<file path="src/rtl/neuron_core.sv">
// neuron_core: fixed-point MAC neuron with config-bus loaded weights and bias.
// Define NEURON_RELU_EN at compile time to apply ReLU after saturation.
module neuron_core #(
    parameter int layerNo        = 0,
    parameter int neuronNo       = 0,
    parameter int numWeight      = 10,
    parameter int dataWidth      = 16,
    parameter int weightIntWidth = 1
) (
    input  logic                 clk,
    input  logic                 rst_n,
    input  logic [31:0]          config_layer_num,
    input  logic [31:0]          config_neuron_num,
    input  logic                 weightValid,
    input  logic [31:0]          weightValue,
    input  logic                 biasValid,
    input  logic [31:0]          biasValue,
    input  logic [dataWidth-1:0] myInput,
    input  logic                 myinputValid,
    output logic [dataWidth-1:0] out,
    output logic                 outvalid
);

    localparam int AW   = $clog2(numWeight);
    localparam int F    = dataWidth - weightIntWidth;
    localparam int PW   = 2 * dataWidth;
    localparam int ACCW = PW + AW;
    localparam int YW   = ACCW + 1;
    localparam logic [AW-1:0] LAST_ADDR = AW'(numWeight - 1);
    localparam logic signed [YW-1:0] SAT_MAX = {{(YW-dataWidth+1){1'b0}}, {(dataWidth-1){1'b1}}};
    localparam logic signed [YW-1:0] SAT_MIN = {{(YW-dataWidth+1){1'b1}}, {(dataWidth-1){1'b0}}};

    logic sel;
    logic weight_wr;
    logic bias_wr;

    assign sel       = (config_layer_num == 32'(layerNo)) && (config_neuron_num == 32'(neuronNo));
    assign weight_wr = weightValid & sel;
    assign bias_wr   = biasValid & sel;

    generate
        if (dataWidth < 32) begin : g_unused
            logic unused_cfg_bits;
            assign unused_cfg_bits = ^{weightValue[31:dataWidth], biasValue[31:dataWidth]};
        end
    endgenerate

    logic [dataWidth-1:0] weight_mem [numWeight];

    logic [AW-1:0]               w_addr_d, w_addr_q;
    logic [AW-1:0]               r_addr_d, r_addr_q;
    logic signed [dataWidth-1:0] bias_d, bias_q;

    // S1: RAM read, delayed sample, position tags
    logic                        s1_valid_d, s1_valid_q;
    logic                        s1_first_d, s1_first_q;
    logic                        s1_last_d, s1_last_q;
    logic signed [dataWidth-1:0] s1_weight_d, s1_weight_q;
    logic signed [dataWidth-1:0] s1_input_d, s1_input_q;

    logic                        s2_valid_d, s2_valid_q;
    logic                        s2_first_d, s2_first_q;
    logic                        s2_last_d, s2_last_q;
    logic signed [PW-1:0]        s2_prod_d, s2_prod_q;

    logic signed [ACCW-1:0]      acc_d, acc_q;
    logic                        acc_done_d, acc_done_q;

    logic signed [YW-1:0]        y_d, y_q;
    logic                        y_valid_d, y_valid_q;

    logic [dataWidth-1:0]        out_d, out_q;
    logic                        outvalid_d, outvalid_q;

    logic signed [YW-1:0]        y_shift;
    logic [dataWidth-1:0]        y_sat;

    // NOTE: every signal driven here gets a default first so no latch is inferred.
    always_comb begin
        w_addr_d = w_addr_q;
        if (weight_wr) begin
            w_addr_d = (w_addr_q == LAST_ADDR) ? '0 : w_addr_q + AW'(1);
        end
        r_addr_d = r_addr_q;
        if (myinputValid) begin
            r_addr_d = (r_addr_q == LAST_ADDR) ? '0 : r_addr_q + AW'(1);
        end
        bias_d = bias_wr ? biasValue[dataWidth-1:0] : bias_q;

        // Combinational read of the pre-edge array gives old data on a same-address write.
        s1_valid_d  = myinputValid;
        s1_first_d  = (r_addr_q == '0);
        s1_last_d   = (r_addr_q == LAST_ADDR);
        s1_weight_d = weight_mem[r_addr_q];
        s1_input_d  = myInput;

        s2_valid_d = s1_valid_q;
        s2_first_d = s1_first_q;
        s2_last_d  = s1_last_q;
        s2_prod_d  = s1_weight_q * s1_input_q;

        acc_d      = acc_q;
        acc_done_d = 1'b0;
        if (s2_valid_q) begin
            acc_d      = s2_first_q ? ACCW'(s2_prod_q) : acc_q + ACCW'(s2_prod_q);
            acc_done_d = s2_last_q;
        end

        y_valid_d = acc_done_q;
        y_d       = y_q;
        if (acc_done_q) begin
            y_d = YW'(acc_q) + (YW'(bias_q) <<< F);
        end

        y_shift = y_q >>> F;
        if (y_shift > SAT_MAX) begin
            y_sat = SAT_MAX[dataWidth-1:0];
        end else if (y_shift < SAT_MIN) begin
            y_sat = SAT_MIN[dataWidth-1:0];
        end else begin
            y_sat = y_shift[dataWidth-1:0];
        end
`ifdef NEURON_RELU_EN
        if (y_sat[dataWidth-1]) begin
            y_sat = '0;
        end
`endif
        out_d      = y_valid_q ? y_sat : out_q;
        outvalid_d = y_valid_q;
    end

    // NOTE: weight RAM and pure data stages carry no reset; only state that decides behaviour is cleared.
    always_ff @(posedge clk) begin
        if (weight_wr) begin
            weight_mem[w_addr_q] <= weightValue[dataWidth-1:0];
        end
        s1_weight_q <= s1_weight_d;
        s1_input_q  <= s1_input_d;
        s2_prod_q   <= s2_prod_d;
        y_q         <= y_d;
    end

    // NOTE: sequential state uses non-blocking assignments so every flop samples pre-edge values.
    always_ff @(posedge clk or negedge rst_n) begin
        if (!rst_n) begin
            w_addr_q   <= '0;
            r_addr_q   <= '0;
            bias_q     <= '0;
            s1_valid_q <= 1'b0;
            s1_first_q <= 1'b0;
            s1_last_q  <= 1'b0;
            s2_valid_q <= 1'b0;
            s2_first_q <= 1'b0;
            s2_last_q  <= 1'b0;
            acc_q      <= '0;
            acc_done_q <= 1'b0;
            y_valid_q  <= 1'b0;
            out_q      <= '0;
            outvalid_q <= 1'b0;
        end else begin
            w_addr_q   <= w_addr_d;
            r_addr_q   <= r_addr_d;
            bias_q     <= bias_d;
            s1_valid_q <= s1_valid_d;
            s1_first_q <= s1_first_d;
            s1_last_q  <= s1_last_d;
            s2_valid_q <= s2_valid_d;
            s2_first_q <= s2_first_d;
            s2_last_q  <= s2_last_d;
            acc_q      <= acc_d;
            acc_done_q <= acc_done_d;
            y_valid_q  <= y_valid_d;
            out_q      <= out_d;
            outvalid_q <= outvalid_d;
        end
    end

    assign out      = out_q;
    assign outvalid = outvalid_q;

endmodule

</file>
<file path="config.mk">
export PLATFORM = ihp-sg13g2
export DESIGN_NAME = neuron_core
export DESIGN_NICKNAME = d
export VERILOG_FILES = /design/src/rtl/neuron_core.sv
export SDC_FILE = /design/constraint.sdc
export NUM_CORES = 1
export LEC_CHECK = 0
export ABC_AREA = 1
export BUFFER_PORTS_ARGS = -buffer_cell sg13g2_buf_2
export CORE_MARGIN = 20
export CORE_UTILIZATION = 45
export DETAILED_ROUTE_END_ITERATION = 7
export HOLD_SLACK_MARGIN = 0.03
export RECOVER_POWER = 25
export SETUP_SLACK_MARGIN = 0.4
export SYNTH_ARGS = -nofsm -noshare
export SYNTH_HDL_FRONTEND = slang
export SYNTH_SLANG_ARGS = --single-unit
export TNS_END_PERCENT = 100
</file>
<file path="constraint.sdc">
create_clock -name clk -period 3.5 [get_ports clk]
set_clock_uncertainty 0.05 [all_clocks]
set_input_delay 0.35 -clock clk [delete_from_list [all_inputs] [get_ports clk]]
set_output_delay 0.35 -clock clk [all_outputs]
set_load 0.02 [all_outputs]
</file>
# After elaboration in Yosys (flattened, before gate mapping)
# Memory sizes are Yosys's and may differ from the RTL's. A register that Yosys moved wholly into a read port is not among the register bits.
# Index checks and enable logic that the tools add are counted.
[classes]
n_div = 0
reduce_logical = 4
bitwise_logic = 2
mul = 1
mux = 8
order_cmp = 2
n_eq_ne = 2
n_addsub = 4
shift = 0
[op_table]
columns = ["operator", "n"]
rows = [
  ["$logic_not A32 Y1", 2],
  ["$add A36 B31 Y37", 1],
  ["$add A36 B32 Y36", 1],
  ["$mux W36", 1],
  ["$mul A16 B16 Y32", 1],
  ["$mux W16", 2],
  ["$gt A22 B16 Y1 const B", 1],
  ["$lt A22 B16 Y1 const B", 1],
  ["$add A4 B1 Y4 const B", 2],
  ["$eq A4 B4 Y1 const B", 2],
  ["$mux W4", 2],
  ["$logic_not A4 Y1", 1],
  ["$mux W1", 3],
  ["$and A1 B1 Y1", 2],
  ["$logic_and A1 B1 Y1", 1],
]
[totals]
ram_bits = 160
ff_bits = 170
output_inout_bits = 17
wordCells = 41
latch_bits = 0
mem_count = 1
romBits = 0
inputBits = 149
[memory_table]
columns = ["name", "words", "width", "rd", "rd_clocked_by_memory_dff", "write_ports", "line", "text"]
rows = [
  ["weight_mem", 10, 16, 1, 1, 1, "48", "logic [dataWidth-1:0] weight_mem [numWeight];"],
]

# Depth between registers and ports, before layout
# Gate-level depths: netlist (run 1).
[logic_depth]
depth_word = 5
mapped_depth = 51
ltp_nobuf = 50

# Worst setup path after synthesis (run 1)
# OpenSTA, ideal clock, no wires.
[synth_path]
kind = "register to register"
startpoint = "reg s1_weight_q[3], read port of weight_mem"
endpoint = "reg s2_prod_q[31]"
required_ps = 3332
setup_slack_ps = 239
synth_period_minus_slack_ps = 3261
setup_ps = 118
stages_incl_launch_ff = 37
t_arrival_ps = 3093
n_path_buf = 2
path_cell_list = "dfrbpq_1 buf_16 buf_8 nand2_2 xnor2_1 a21oi_1 xnor2_1 xor2_1 xor2_1 xor2_1 xor2_1 xor2_1 xor2_1 xor2_1 xnor2_1 xnor2_1 nor2b_2 nand2b_1 nor2_2 nand2_2 nand2_2 nand2_2 nand2_2 nand2_2 nand2_2 nand2_2 nand2_2 nand2_2 nand2_2 nand2_2 nand2_2 nand2_2 nand2_2 nand2_2 nand2_1 nand2_2 nand2_2"
[synth_via]
elab_chain_len = 1
[synth_rtl]
columns = ["item", "line", "text"]
rows = [
  ["start: declaration", "58", "logic signed [dataWidth-1:0] s1_weight_d, s1_weight_q;"],
  ["$mul A16 B16 Y32", "100", "s2_prod_d = s1_weight_q * s1_input_q;"],
  ["named net s2_prod_d[31]", "64", "logic signed [PW-1:0] s2_prod_d, s2_prod_q;"],
  ["end signal: assignment", "139", "s2_prod_q <= s2_prod_d;"],
  ["end: declaration", "64", ""],
]
# The timed path passes the listed nets, and every way through them passes these cells.
# A chain may end at the register's enable or synchronous reset.

# Worst setup path after layout (run 1)
[layout_path]
startpoint = "reg s1_weight_q[3], read port of weight_mem"
endpoint = "reg s2_prod_q[23]"
# The elaborated chain is that of the path after synthesis.

==> summary.txt, run 1 <==
Placed design
  • Post-DP Area: 53500 um2
  • PortBufs: 133
  • GP Congestion: 0.547
  • HPWL Detailed: between 70000 and 80000 um
  • Placed Cells incl. Taps: about 4400
  • Dpl ws: -0.0594 ns

Route
  • Residual DRC: 0
  • Routed Metal2 length: about 51000 um
  • Metal3 wire length: approximately 40000 um
  • Antenna-violating nets left: 0
  • Metal4 wire len: 3490 um
  • Total via count in the routed design: 25300
  • DRT Wirelength: about 95000 um
  • Drt first-iter violations: 1136
  • Via-to-Cell Ratio: ~5.3
  • Routed len/inst: 19.8 um
  • DR pass1 iterations: 5

Worst setup path
  • Critical Path End: s2_prod_q[23]
  • FF-to-FF setup slack: -0.07 ns
  • CP required: roughly 3.6 ns
  • Most used cell, CP: nand2_2
  • Startpoint Class: flip-flop
  • R2r endpoint: s2_prod_q[23]
  • CP Capture Type: flip-flop
  • Crit path DAT: between 3 and 4 ns
  • Crit-path max FO: 4
  • Setup crit start: s1_weight_q[3]
  • Largest delay contributor family on the critical path: simple AND/OR/NAND/NOR gates
  • Critical path depth: 40
  • Worst path buffer plus inverter count: 14
  • Slowest cell on the critical path: dfrbpq_2
  • Max incr delay on CP: 0.22 ns
  • Worst reg-to-reg path cell count: 40
  • R2R Path Start: s1_weight_q[3]
  • Crit Path Category: flip-flop to flip-flop

Cells and area
  • Finished Cell Area: 59000 um2
  • Fin cells: roughly 4800
  • Commonest non-fill, non-tap cell in the layout: nand2_1
  • Fraction of layout instances using a drive strength above 1: 10.6%
  • Area Overhead vs Synth: 20.2%
  • Layout Nets: 4925
  • Diodes inserted: 0
  • Most frequent cells in the layout: nand2_1, buf_1, xnor2_1

Logic synthesis
  • Syn avg cell area: 12.9 um2
  • Synthesized area: between 40000 and 50000 um2
  • Post-synthesis sequential area ratio: between 30% and 40%
  • Top FF cell, synth: dfrbpq_1
  • Unique masters post-synth: 37
  • Seq cells post-synth: roughly 330
  • Yosys warns: 1
  • Instance count of the mapped netlist: 3804

Clock tree
  • CTS Sinks: between 300 and 400
  • Cts bufs inserted: 51
  • Skew-Pair Late Insertion Delay: approximately 0.29 ns
  • Clk slew on worst S/H paths: 0.03 ns
  • H-tree depth: 3
  • CTS tree: built
  • Root buffer cell: buf_16
  • CTS Buffer Depth: 3

Run status
  • Outcome: complete, but fails checks
  • Failing checks: setup timing

Global route
  • Initial antenna violation count: 0
  • Largest net degree at the start of global routing: 9
  • Grt ovf: 0
  • Vias in the first global route: approximately 25000
  • First-pass GRT wire length: 149000 um
  • Gr usage total: 8.72%

Timing
  • Slew Viols, Final: 0
  • Max Clk Rate: 280 MHz
  • Slew headroom: between 70% and 80%
  • Final Cycle Share: 102%
  • Max-fanout violation count: 0
  • Final Hold Viols: 0
  • Min Hold Slack: around 0.14 ns
  • Final worst slack: -0.0676 ns
  • Worst-Margin Slew: approximately 0.56 ns
  • Post-layout min period: roughly 3.6 ns
  • RSZ-0062 raised after global routing: yes
  • Final setup vio count: 5

Hold path
  • Worst min-delay path category: flip-flop to flip-flop

Floorplanning
  • Die height: between 300 and 400 um
  • Full die area: roughly 140000 um2
  • IO Count: between 150 and 200
  • # rows: 86
  • Core area: 107000 um2
  • N_taps: 0
  • Initial core utilization: between 40% and 50%
  • Die W: 370 um

Job
  • Max-Cap Viols: 0
==> Yosys cell counts, types with 66 or more instances <==
cell type	count	area share (%)
o21ai_1	310	5.7
xnor2_1	327	9.7
dfrbpq_1	331	33
nor2b_1	72	1.3
nand3_1	182	3.4
a22oi_1	66	1.5
nand2_2	79	1.8
and2_1	69	1.3
nor2_1	287	4.2
inv_1	326	3.6
buf_1	124	1.8
a21o_1	95	2.5
a21oi_1	213	3.9
xor2_1	228	6.7
nand2b_1	177	3.3
nand2_1	731	11
==> worst register-to-register path: cells and delay by family, from the launching register on <==
family,cells,stage delay [ns]
simple gates,18,1.13
flops,1,0.22
xor+xnor,6,0.88
compound gates,2,0.13
buf+inv,14,1.02
==> flip-flops by register name (all words and copies together), names as in the netlist, 4 cells and up <==
register,flops
r_addr_q,4
weight_mem,160
bias_q,16
out,16
y_q,22
s1_weight_q,16
w_addr_q,4
acc_q,36
s2_prod_q,32
s1_input_q,16
==> cell families (layout without fill, tap and decap cells) <==
logic type,after synthesis,in the layout,synth area share (%)
AO/OA/AOI/OAI,695,695,13.9
XOR/XNOR,555,555,16.4
buffers and inverters,532,1264,8.40
flip-flops,331,331,33.0
multiplexers,13,13,0.480
other,1,246,0.0148
AND/OR/NAND/NOR,1677,1677,27.8
==> stage by stage <==
| step | util [%] | setup TNS (ns) |
|---|---|---|
| after CTS | 54.0 | 0 |
| after detailed placement | 49.9 | -0.0906 |
| after global routing | 55.0 | -3.85 |
| after floorplan | - | 0 |
| after global placement | 49.9 | 0 |
| final | 55.0 | -0.175 |
==> layer usage <==
metal | GRT usage [%] | share of wire, %
Metal5 | 0 | 0
Metal2 | 21.4 | 54
Metal4 | 0.135 | 3.7
Metal3 | 14.1 | 42
==> timing repair <==
action	in CTS	in global routing
pin swaps	60	107
hold endpoints to repair	4	11
setup endpoints to repair	20	37
hold buffers	4	11
setup buffers	208	74
resized for setup	54	117
==> how the worst min path moves through the flow <==
| stage | cells past startpoint | slack [ns] | from | end |
|---|---|---|---|---|
| after global routing | 1 | 0.09 | myInput[7] | s1_input_q[7] |
| after floorplan | 0 | 0.13 | s1_first_q | s2_first_q |
| final | 0 | 0.14 | s1_first_q | s2_first_q |
| after global placement | 0 | 0.13 | s1_last_q | s2_last_q |
| after detailed placement | 0 | 0.13 | s1_first_q | s2_first_q |
| after CTS | 1 | 0.03 | myInput[12] | s1_input_q[12] |
==> final cells by class <==
cell class / instances / area, um2
fill: 6220 / 48300
multi-input combinational: 2940 / 29100
sequential: 331 / 16200
timing repair buffer: 871 / 7400
clock buffer: 58 / 2630
inverter: 335 / 1870
tie: 246 / 1790
Power of run 1 is not shown: default switching activity piles up to over one toggle a cycle in this logic, so the estimate is an artifact.
==> run 2, diff against run 1 <==
--- a/config.mk
+++ b/config.mk
@@ -8,9 +8,10 @@
 export ABC_AREA = 1
 export BUFFER_PORTS_ARGS = -buffer_cell sg13g2_buf_2
 export CORE_MARGIN = 20
-export CORE_UTILIZATION = 45
+export CORE_UTILIZATION = 50
 export DETAILED_ROUTE_END_ITERATION = 7
 export HOLD_SLACK_MARGIN = 0.03
+export PLACE_DENSITY = 0.71
 export RECOVER_POWER = 25
 export SETUP_SLACK_MARGIN = 0.4
 export SYNTH_ARGS = -nofsm -noshare
==> constraint.sdc (replaced) <==
create_clock -name clk -period 3.5 [get_ports clk]
set_clock_uncertainty 0.05 [all_clocks]
set_input_delay 0.175 -clock clk [delete_from_list [all_inputs] [get_ports clk]]
set_output_delay 0.175 -clock clk [all_outputs]
set_load 0.02 [all_outputs]
==> run 2 against run 1 <==
Net effect:
- the flow still finishes with violations (setup timing)
- core utilization increased by 6.5 points
- non-clock buffer count increased by 29
- via count increased by 2.3%
- sequential share of layout area decreased by 0.29 points
- largest cell class unchanged
- count of clock-buffer cells in the layout unchanged
- sequential cell count unchanged
- register-to-register slack got worse by 0.29 ns
==> summary.txt, run 2 (synthesized netlist as in run 1, its figures left out) <==
Clock tree
  • Root buffer cell: buf_16
  • CTS Sinks: 331 (unchanged)
  • Clk slew on worst S/H paths: 0.03 ns (about the same)
  • Skew-Pair Late Insertion Delay: 0.29 ns (about the same)
  • Cts bufs inserted: 51 (unchanged)
  • H-tree depth: 3 (unchanged)
  • CTS tree: built
  • CTS Buffer Depth: 3 (unchanged)

Floorplanning
  • # rows: 82 (-4.7%)
  • Core area: 97000 um2 (-9.6%)
  • Initial core utilization: 50.7% (+4.9 points)
  • Die W: 353 um (-4.6%)
  • N_taps: 0 (unchanged)
  • IO Count: 166 (unchanged)
  • Full die area: 125000 um2 (-8.9%)
  • Die height: 353 um (-4.6%)

Timing
  • Sum of negative setup slack: -1.19 ns (-1.02 ns)
  • Post-layout min period: 3.85 ns (+0.285 ns)
  • Worst-Margin Slew: 0.488 ns (-0.0704 ns)
  • Max Clk Rate: 260 MHz (-7.4%)
  • Final Cycle Share: 110% (+8.1 points)
  • Final Hold Viols: 0 (unchanged)
  • Slew Viols, Final: 0 (unchanged)
  • Slew headroom: 80.6% (+2.8 points)
  • Final setup vio count: 8 (+3)
  • RSZ-0062 raised after global routing: yes
  • Max-fanout violation count: 0 (unchanged)
  • Final worst slack: -0.353 ns (-0.285 ns)
  • Min Hold Slack: 0.111 ns (-0.0301 ns)

Hold path
  • Worst min-delay path category: input port to flip-flop
  • Min-Delay Endpoint: weight_mem[7][3]
  • Hold_sp: weightValue[3]
  • Worst hold stages: 3 (+3)

Worst setup path
  • CP required: 3.60 ns (about the same)
  • Crit Path Category: flip-flop to flip-flop
  • Slowest cell on the critical path: dfrbpq_2
  • CP Capture Type: flip-flop
  • Crit path DAT: 3.96 ns (+0.28 ns)
  • Worst reg-to-reg path cell count: 48 (+20%)
  • Crit-path max FO: 3 (-1)
  • Most used cell, CP: buf_1
  • R2R Path Start: s2_prod_q[1]
  • FF-to-FF setup slack: -0.35 ns (-0.29 ns)
  • R2r endpoint: acc_q[1]
  • Max incr delay on CP: 0.20 ns (-0.02 ns)
  • Startpoint Class: flip-flop

Placed design
  • HPWL Detailed: 70200 um (-2.7%)
  • GP Congestion: 0.566 (+3.5%)
  • Post-DP Area: 53100 um2 (-0.75%)
  • PortBufs: 133 (unchanged)
  • Placed Cells incl. Taps: 4366 (-1.4%)

Global route
  • Gr usage total: 9.47% (+0.76 points)
  • Largest net degree at the start of global routing: 9 (unchanged)
  • Grt ovf: 0 (unchanged)
  • Initial antenna violation count: 0 (unchanged)
  • First-pass GRT wire length: 149000 um (+0.48%)
  • Vias in the first global route: 25100 (+1.7%)

Route
  • Routed len/inst: 19.5 um (-1.8%)
  • Antenna-violating nets left: 0 (unchanged)
  • DRT Wirelength: 93600 um (-1.1%)
  • Drt first-iter violations: 1204 (+6.0%)
  • Via-to-Cell Ratio: 5.38 (+1.7%)
  • Routed Metal2 length: 50300 um (-1.7%)
  • Residual DRC: 0 (unchanged)
  • Metal3 wire length: 38900 um (-2.9%)
  • Metal4 wire len: 4390 um (+26%)
  • Total via count in the routed design: 25900 (+2.3%)
  • DR pass1 iterations: 7 (+2)

Cells and area
  • Diodes inserted: 0 (unchanged)
  • Multi-input gate area: 29200 um2 (+0.32%)
  • Fin cells: 4811 (+0.63%)
  • Finished Cell Area: 59700 um2 (+1.1%)
  • Commonest non-fill, non-tap cell in the layout: nand2_1
  • Max FFs per register: 160 (unchanged)
  • Largest registers: weight_mem (160), acc_q (36), s2_prod_q (32)
  • Top reg by flops: weight_mem
  • Fill cells: 5213 (-16%)
  • Area Overhead vs Synth: 21.5%
  • Most frequent cells in the layout: nand2_1, buf_1, xnor2_1
  • Fraction of layout instances using a drive strength above 1: 10.9% (+0.29 points)
  • Register area: 16200 um2 (about the same)
  • Layout Nets: 4954 (+0.59%)

Job
  • Max-Cap Viols: 0 (unchanged)

Run status
  • Failing checks: setup timing
  • Outcome: complete, but fails checks
==> run 2: cell types whose count changed in the layout (fill, tap and decap cells not counted), moves of 4 or more <==
cell           previous run  this run
inv_1                   319       315
buf_8                    32        39
buf_2                   192       171
nand2_1                 685       669
buf_1                   627       636
dlygate4sd3_1            15        49
nor2_1                  275       270
nor2_2                   20        25
nand2_2                 125       141
inv_2                    14        20
==> run 2: worst max path at each step <==
stage / start / to / slack, ns
final: s2_prod_q[1] / acc_q[1] / -0.35
after global routing: s1_weight_q[4] / s2_prod_q[10] / -0.56
after CTS: s1_weight_q[3] / s2_prod_q[31] / 0.006
after detailed placement: s1_weight_q[4] / s2_prod_q[31] / -0.06
after global placement: s1_weight_q[4] / s2_prod_q[28] / 0.02
after floorplan: s1_weight_q[2] / s2_prod_q[31] / 0.28
==> run 2: critical path: cells and delay by family, from the launching register on <==
family / cells / cell delay (ns)
buffers and inverters: 45 / 3.15
DFF: 1 / 0.20
AOI/OAI and AO/OA: 2 / 0.18
xor gates and xnor gates: 1 / 0.14
==> run 2: final cells by class <==
cell class,count,area share [%]
clock buffer,58,4.37
sequential,331,27.2
timing repair buffer,900,13.3
inverter,335,3.13
multi-input combinational,2940,48.9
clock inverter,1,0.0122
tie,246,2.99
==> run 2: metal layers <==
layer	share of wire [%]	GRT usage, %	up-vias
Metal5	0.029	0	-
Metal4	4.7	0.486	6
Metal3	42	14.8	605
Metal2	54	23.5	11200
Metal1	-	-	14100
==> run 2: timing repair <==
item	4_1_cts	5_1_grt
resized for setup	65	131
hold endpoints to repair	63	4
endpoints found under the setup margin	21	39
hold buffers	47	2
pin swaps	92	151
setup buffers	261	76
==> run 2: through the flow <==
step                utilization (%)  setup slack, ns
floorplan                         -            0.282
global placement               54.8           0.0173
detailed placement             54.8          -0.0623
CTS                            60.5          0.00640
global route                   61.5           -0.560
finish                         61.5           -0.353
Power of run 2 is left out for the same reason.
==> run 3, diff against run 2 <==
--- a/config.mk
+++ b/config.mk
@@ -8,10 +8,9 @@
 export ABC_AREA = 1
 export BUFFER_PORTS_ARGS = -buffer_cell sg13g2_buf_2
 export CORE_MARGIN = 20
-export CORE_UTILIZATION = 50
+export CORE_UTILIZATION = 30
 export DETAILED_ROUTE_END_ITERATION = 7
 export HOLD_SLACK_MARGIN = 0.03
-export PLACE_DENSITY = 0.71
 export RECOVER_POWER = 25
 export SETUP_SLACK_MARGIN = 0.4
 export SYNTH_ARGS = -nofsm -noshare
==> run 3 against run 2 <==
Net effect:
- the run still ends with setup timing unresolved
- largest cell class unchanged
- register-to-register slack improved by 0.20 ns
- via count fell by 3.4%
- fmax rose by 5.6%
- worst setup slack improved by 0.20 ns
==> summary.txt, run 3 (synthesized netlist as in run 1, its figures left out) <==
Route
  • DRT Wirelength: 93400 um (-0.20%)
  • Antenna-violating nets left: 0 (unchanged)
  • Residual DRC: 0 (unchanged)
  • Routed len/inst: 19.8 um (+1.9%)
  • Total via count in the routed design: 25000 (-3.4%)
  • Via-to-Cell Ratio: 5.31 (-1.4%)
  • Drt first-iter violations: 870 (-28%)
  • DR pass1 iterations: 4 (-3)

Worst setup path
  • Crit path DAT: 3.75 ns (-0.21 ns)
  • Startpoint Class: flip-flop
  • CP required: 3.60 ns (about the same)
  • Slowest cell on the critical path: dfrbpq_2
  • Worst path buffer plus inverter count: 44 (-2.2%)
  • Crit Path Category: flip-flop to flip-flop
  • Most used cell, CP: buf_1
  • Worst reg-to-reg path cell count: 47 (-2.1%)
  • Crit-path max FO: 3 (unchanged)
  • Max incr delay on CP: 0.20 ns (about the same)
  • CP Capture Type: flip-flop
  • FF-to-FF setup slack: -0.15 ns (+0.20 ns)
  • R2R Path Start: s2_prod_q[1]
  • R2r endpoint: acc_q[1]
  • Largest delay contributor family on the critical path: buffers and inverters

Floorplanning
  • Core area: 162000 um2 (+67%)
  • Die W: 445 um (+26%)
  • # rows: 106 (+29%)
  • IO Count: 166 (unchanged)
  • Full die area: 198000 um2 (+58%)
  • N_taps: 0 (unchanged)
  • Die height: 445 um (+26%)
  • Initial core utilization: 30.3% (-20 points)

Cells and area
  • Finished Cell Area: 58700 um2 (-1.7%)
  • Commonest non-fill, non-tap cell in the layout: nand2_1
  • Largest registers: weight_mem (160), acc_q (36), s2_prod_q (32)
  • Fraction of layout instances using a drive strength above 1: 10.0% (-0.90 points)
  • Layout Nets: 4856 (-2.0%)
  • Area Overhead vs Synth: 19.5%
  • Diodes inserted: 0 (unchanged)
  • Fill cells: 10700 (+100%)
  • Top reg by flops: weight_mem
  • Max FFs per register: 160 (unchanged)
  • Most frequent cells in the layout: nand2_1, buf_1, xnor2_1

Timing
  • Final Hold Viols: 0 (unchanged)
  • Final worst slack: -0.149 ns (+0.204 ns)
  • Final Cycle Share: 104% (-5.8 points)
  • Slew Viols, Final: 0 (unchanged)
  • Max-fanout violation count: 0 (unchanged)
  • Min Hold Slack: 0.0614 ns (-0.0499 ns)
  • Post-layout min period: 3.65 ns (-0.204 ns)
  • Slew headroom: 76.8% (-3.7 points)
  • Final setup vio count: 3 (-5)
  • RSZ-0062 raised after global routing: yes
  • Max Clk Rate: 274 MHz (+5.6%)
  • Worst-Margin Slew: 0.581 ns (+0.0936 ns)

Placed design
  • Dpl ws: -0.0471 ns (+0.0151 ns)
  • HPWL Detailed: 73700 um (+5.0%)
  • PortBufs: 133 (unchanged)
  • GP Congestion: 0.465 (-18%)
  • Post-DP Area: 53300 um2 (+0.41%)

Global route
  • Grt ovf: 0 (unchanged)
  • Largest net degree at the start of global routing: 9 (unchanged)
  • Vias in the first global route: 24500 (-2.5%)
  • Initial antenna violation count: 0 (unchanged)
  • First-pass GRT wire length: 147000 um (-1.7%)
  • Gr usage total: 5.93% (-3.5 points)

Clock tree
  • CTS tree: built
  • Clk slew on worst S/H paths: 0.03 ns (about the same)
  • Root buffer cell: buf_16
  • Skew-Pair Late Insertion Delay: 0.29 ns (about the same)
  • Cts bufs inserted: 51 (unchanged)
  • H-tree depth: 3 (unchanged)
  • CTS Sinks: 331 (unchanged)
  • CTS Buffer Depth: 3 (unchanged)

Hold path
  • Worst min-delay path category: input port to flip-flop
  • Worst hold stages: 3 (unchanged)
  • Min-Delay Endpoint: weight_mem[6][13]
  • Hold_sp: weightValue[13]

Run status
  • Outcome: complete, but fails checks
  • Failing checks: setup timing

Job
  • Max-Cap Viols: 0 (unchanged)
==> run 3: cell count changes in the layout (fill, tap and decap cells not counted), moves of 4 or more <==
| cell | change |
|---|---|
| nor2_1 | +5 |
| buf_2 | -16 |
| buf_1 | -72 |
| a21oi_1 | +4 |
| dlygate4sd3_1 | -9 |
| nor2_2 | -5 |
| buf_4 | +5 |
| nand2_1 | +22 |
| nand2_2 | -22 |
| buf_8 | -7 |
| a21oi_2 | -4 |
==> run 3: layout make-up <==
cell class / instances / area, um2 / area share, %
inverters: 335 / 1870 / 3.19
flip-flops and latches: 331 / 16200 / 27.7
clock buffers: 58 / 2610 / 4.45
multi-input cells: 2940 / 29100 / 49.6
tie cells: 246 / 1790 / 3.04
repair buffers: 802 / 7090 / 12.1
clock inverters: 1 / 7.26 / 0.0124
==> run 3: layer usage <==
metal / track usage (%) / wire length (um)
Metal2: 14.6 / 51800
Metal3: 9.52 / 38900
Metal4: 0.0570 / 2680
Metal5: 0 / 0
==> run 3: tightest hold or removal path, stage by stage <==
cell and delay (ns):
buf_2 0.06, inv_1 0.06, o21ai_1 0.06
==> run 3: timing repair <==
item / CTS / global route
hold endpoints to repair: 49 / 0
pin swaps: 56 / 93
hold buffers: 40 / 0
setup buffers: 148 / 80
endpoints found under the setup margin: 20 / 33
resized for setup: 54 / 82
==> run 3: through the flow <==
stage            TNS (ns)  util, %  cells
3_5_place_dp       -0.115     32.9   4386
3_3_place_gp   -0.0000642     32.9   4386
2_1_floorplan           0        -   4049
4_1_cts           -0.0618     35.8   4633
6_report           -0.167     36.2   4713
5_1_grt             -3.24     36.2   4713
==> run 3: how the worst max path moves through the flow <==
stage | end | cells past startpoint | from | slack (ns)
global route | s2_prod_q[28] | 38 | s1_input_q[2] | -0.40
global placement | s2_prod_q[28] | 32 | s1_input_q[15] | -0.00006
detailed placement | s2_prod_q[28] | 32 | s1_input_q[15] | -0.05
CTS | s2_prod_q[28] | 33 | s1_input_q[15] | -0.02
floorplan | s2_prod_q[31] | 36 | s1_weight_q[2] | 0.28
finish | acc_q[1] | 47 | s2_prod_q[1] | -0.15
Power of run 3 is left out for the same reason.
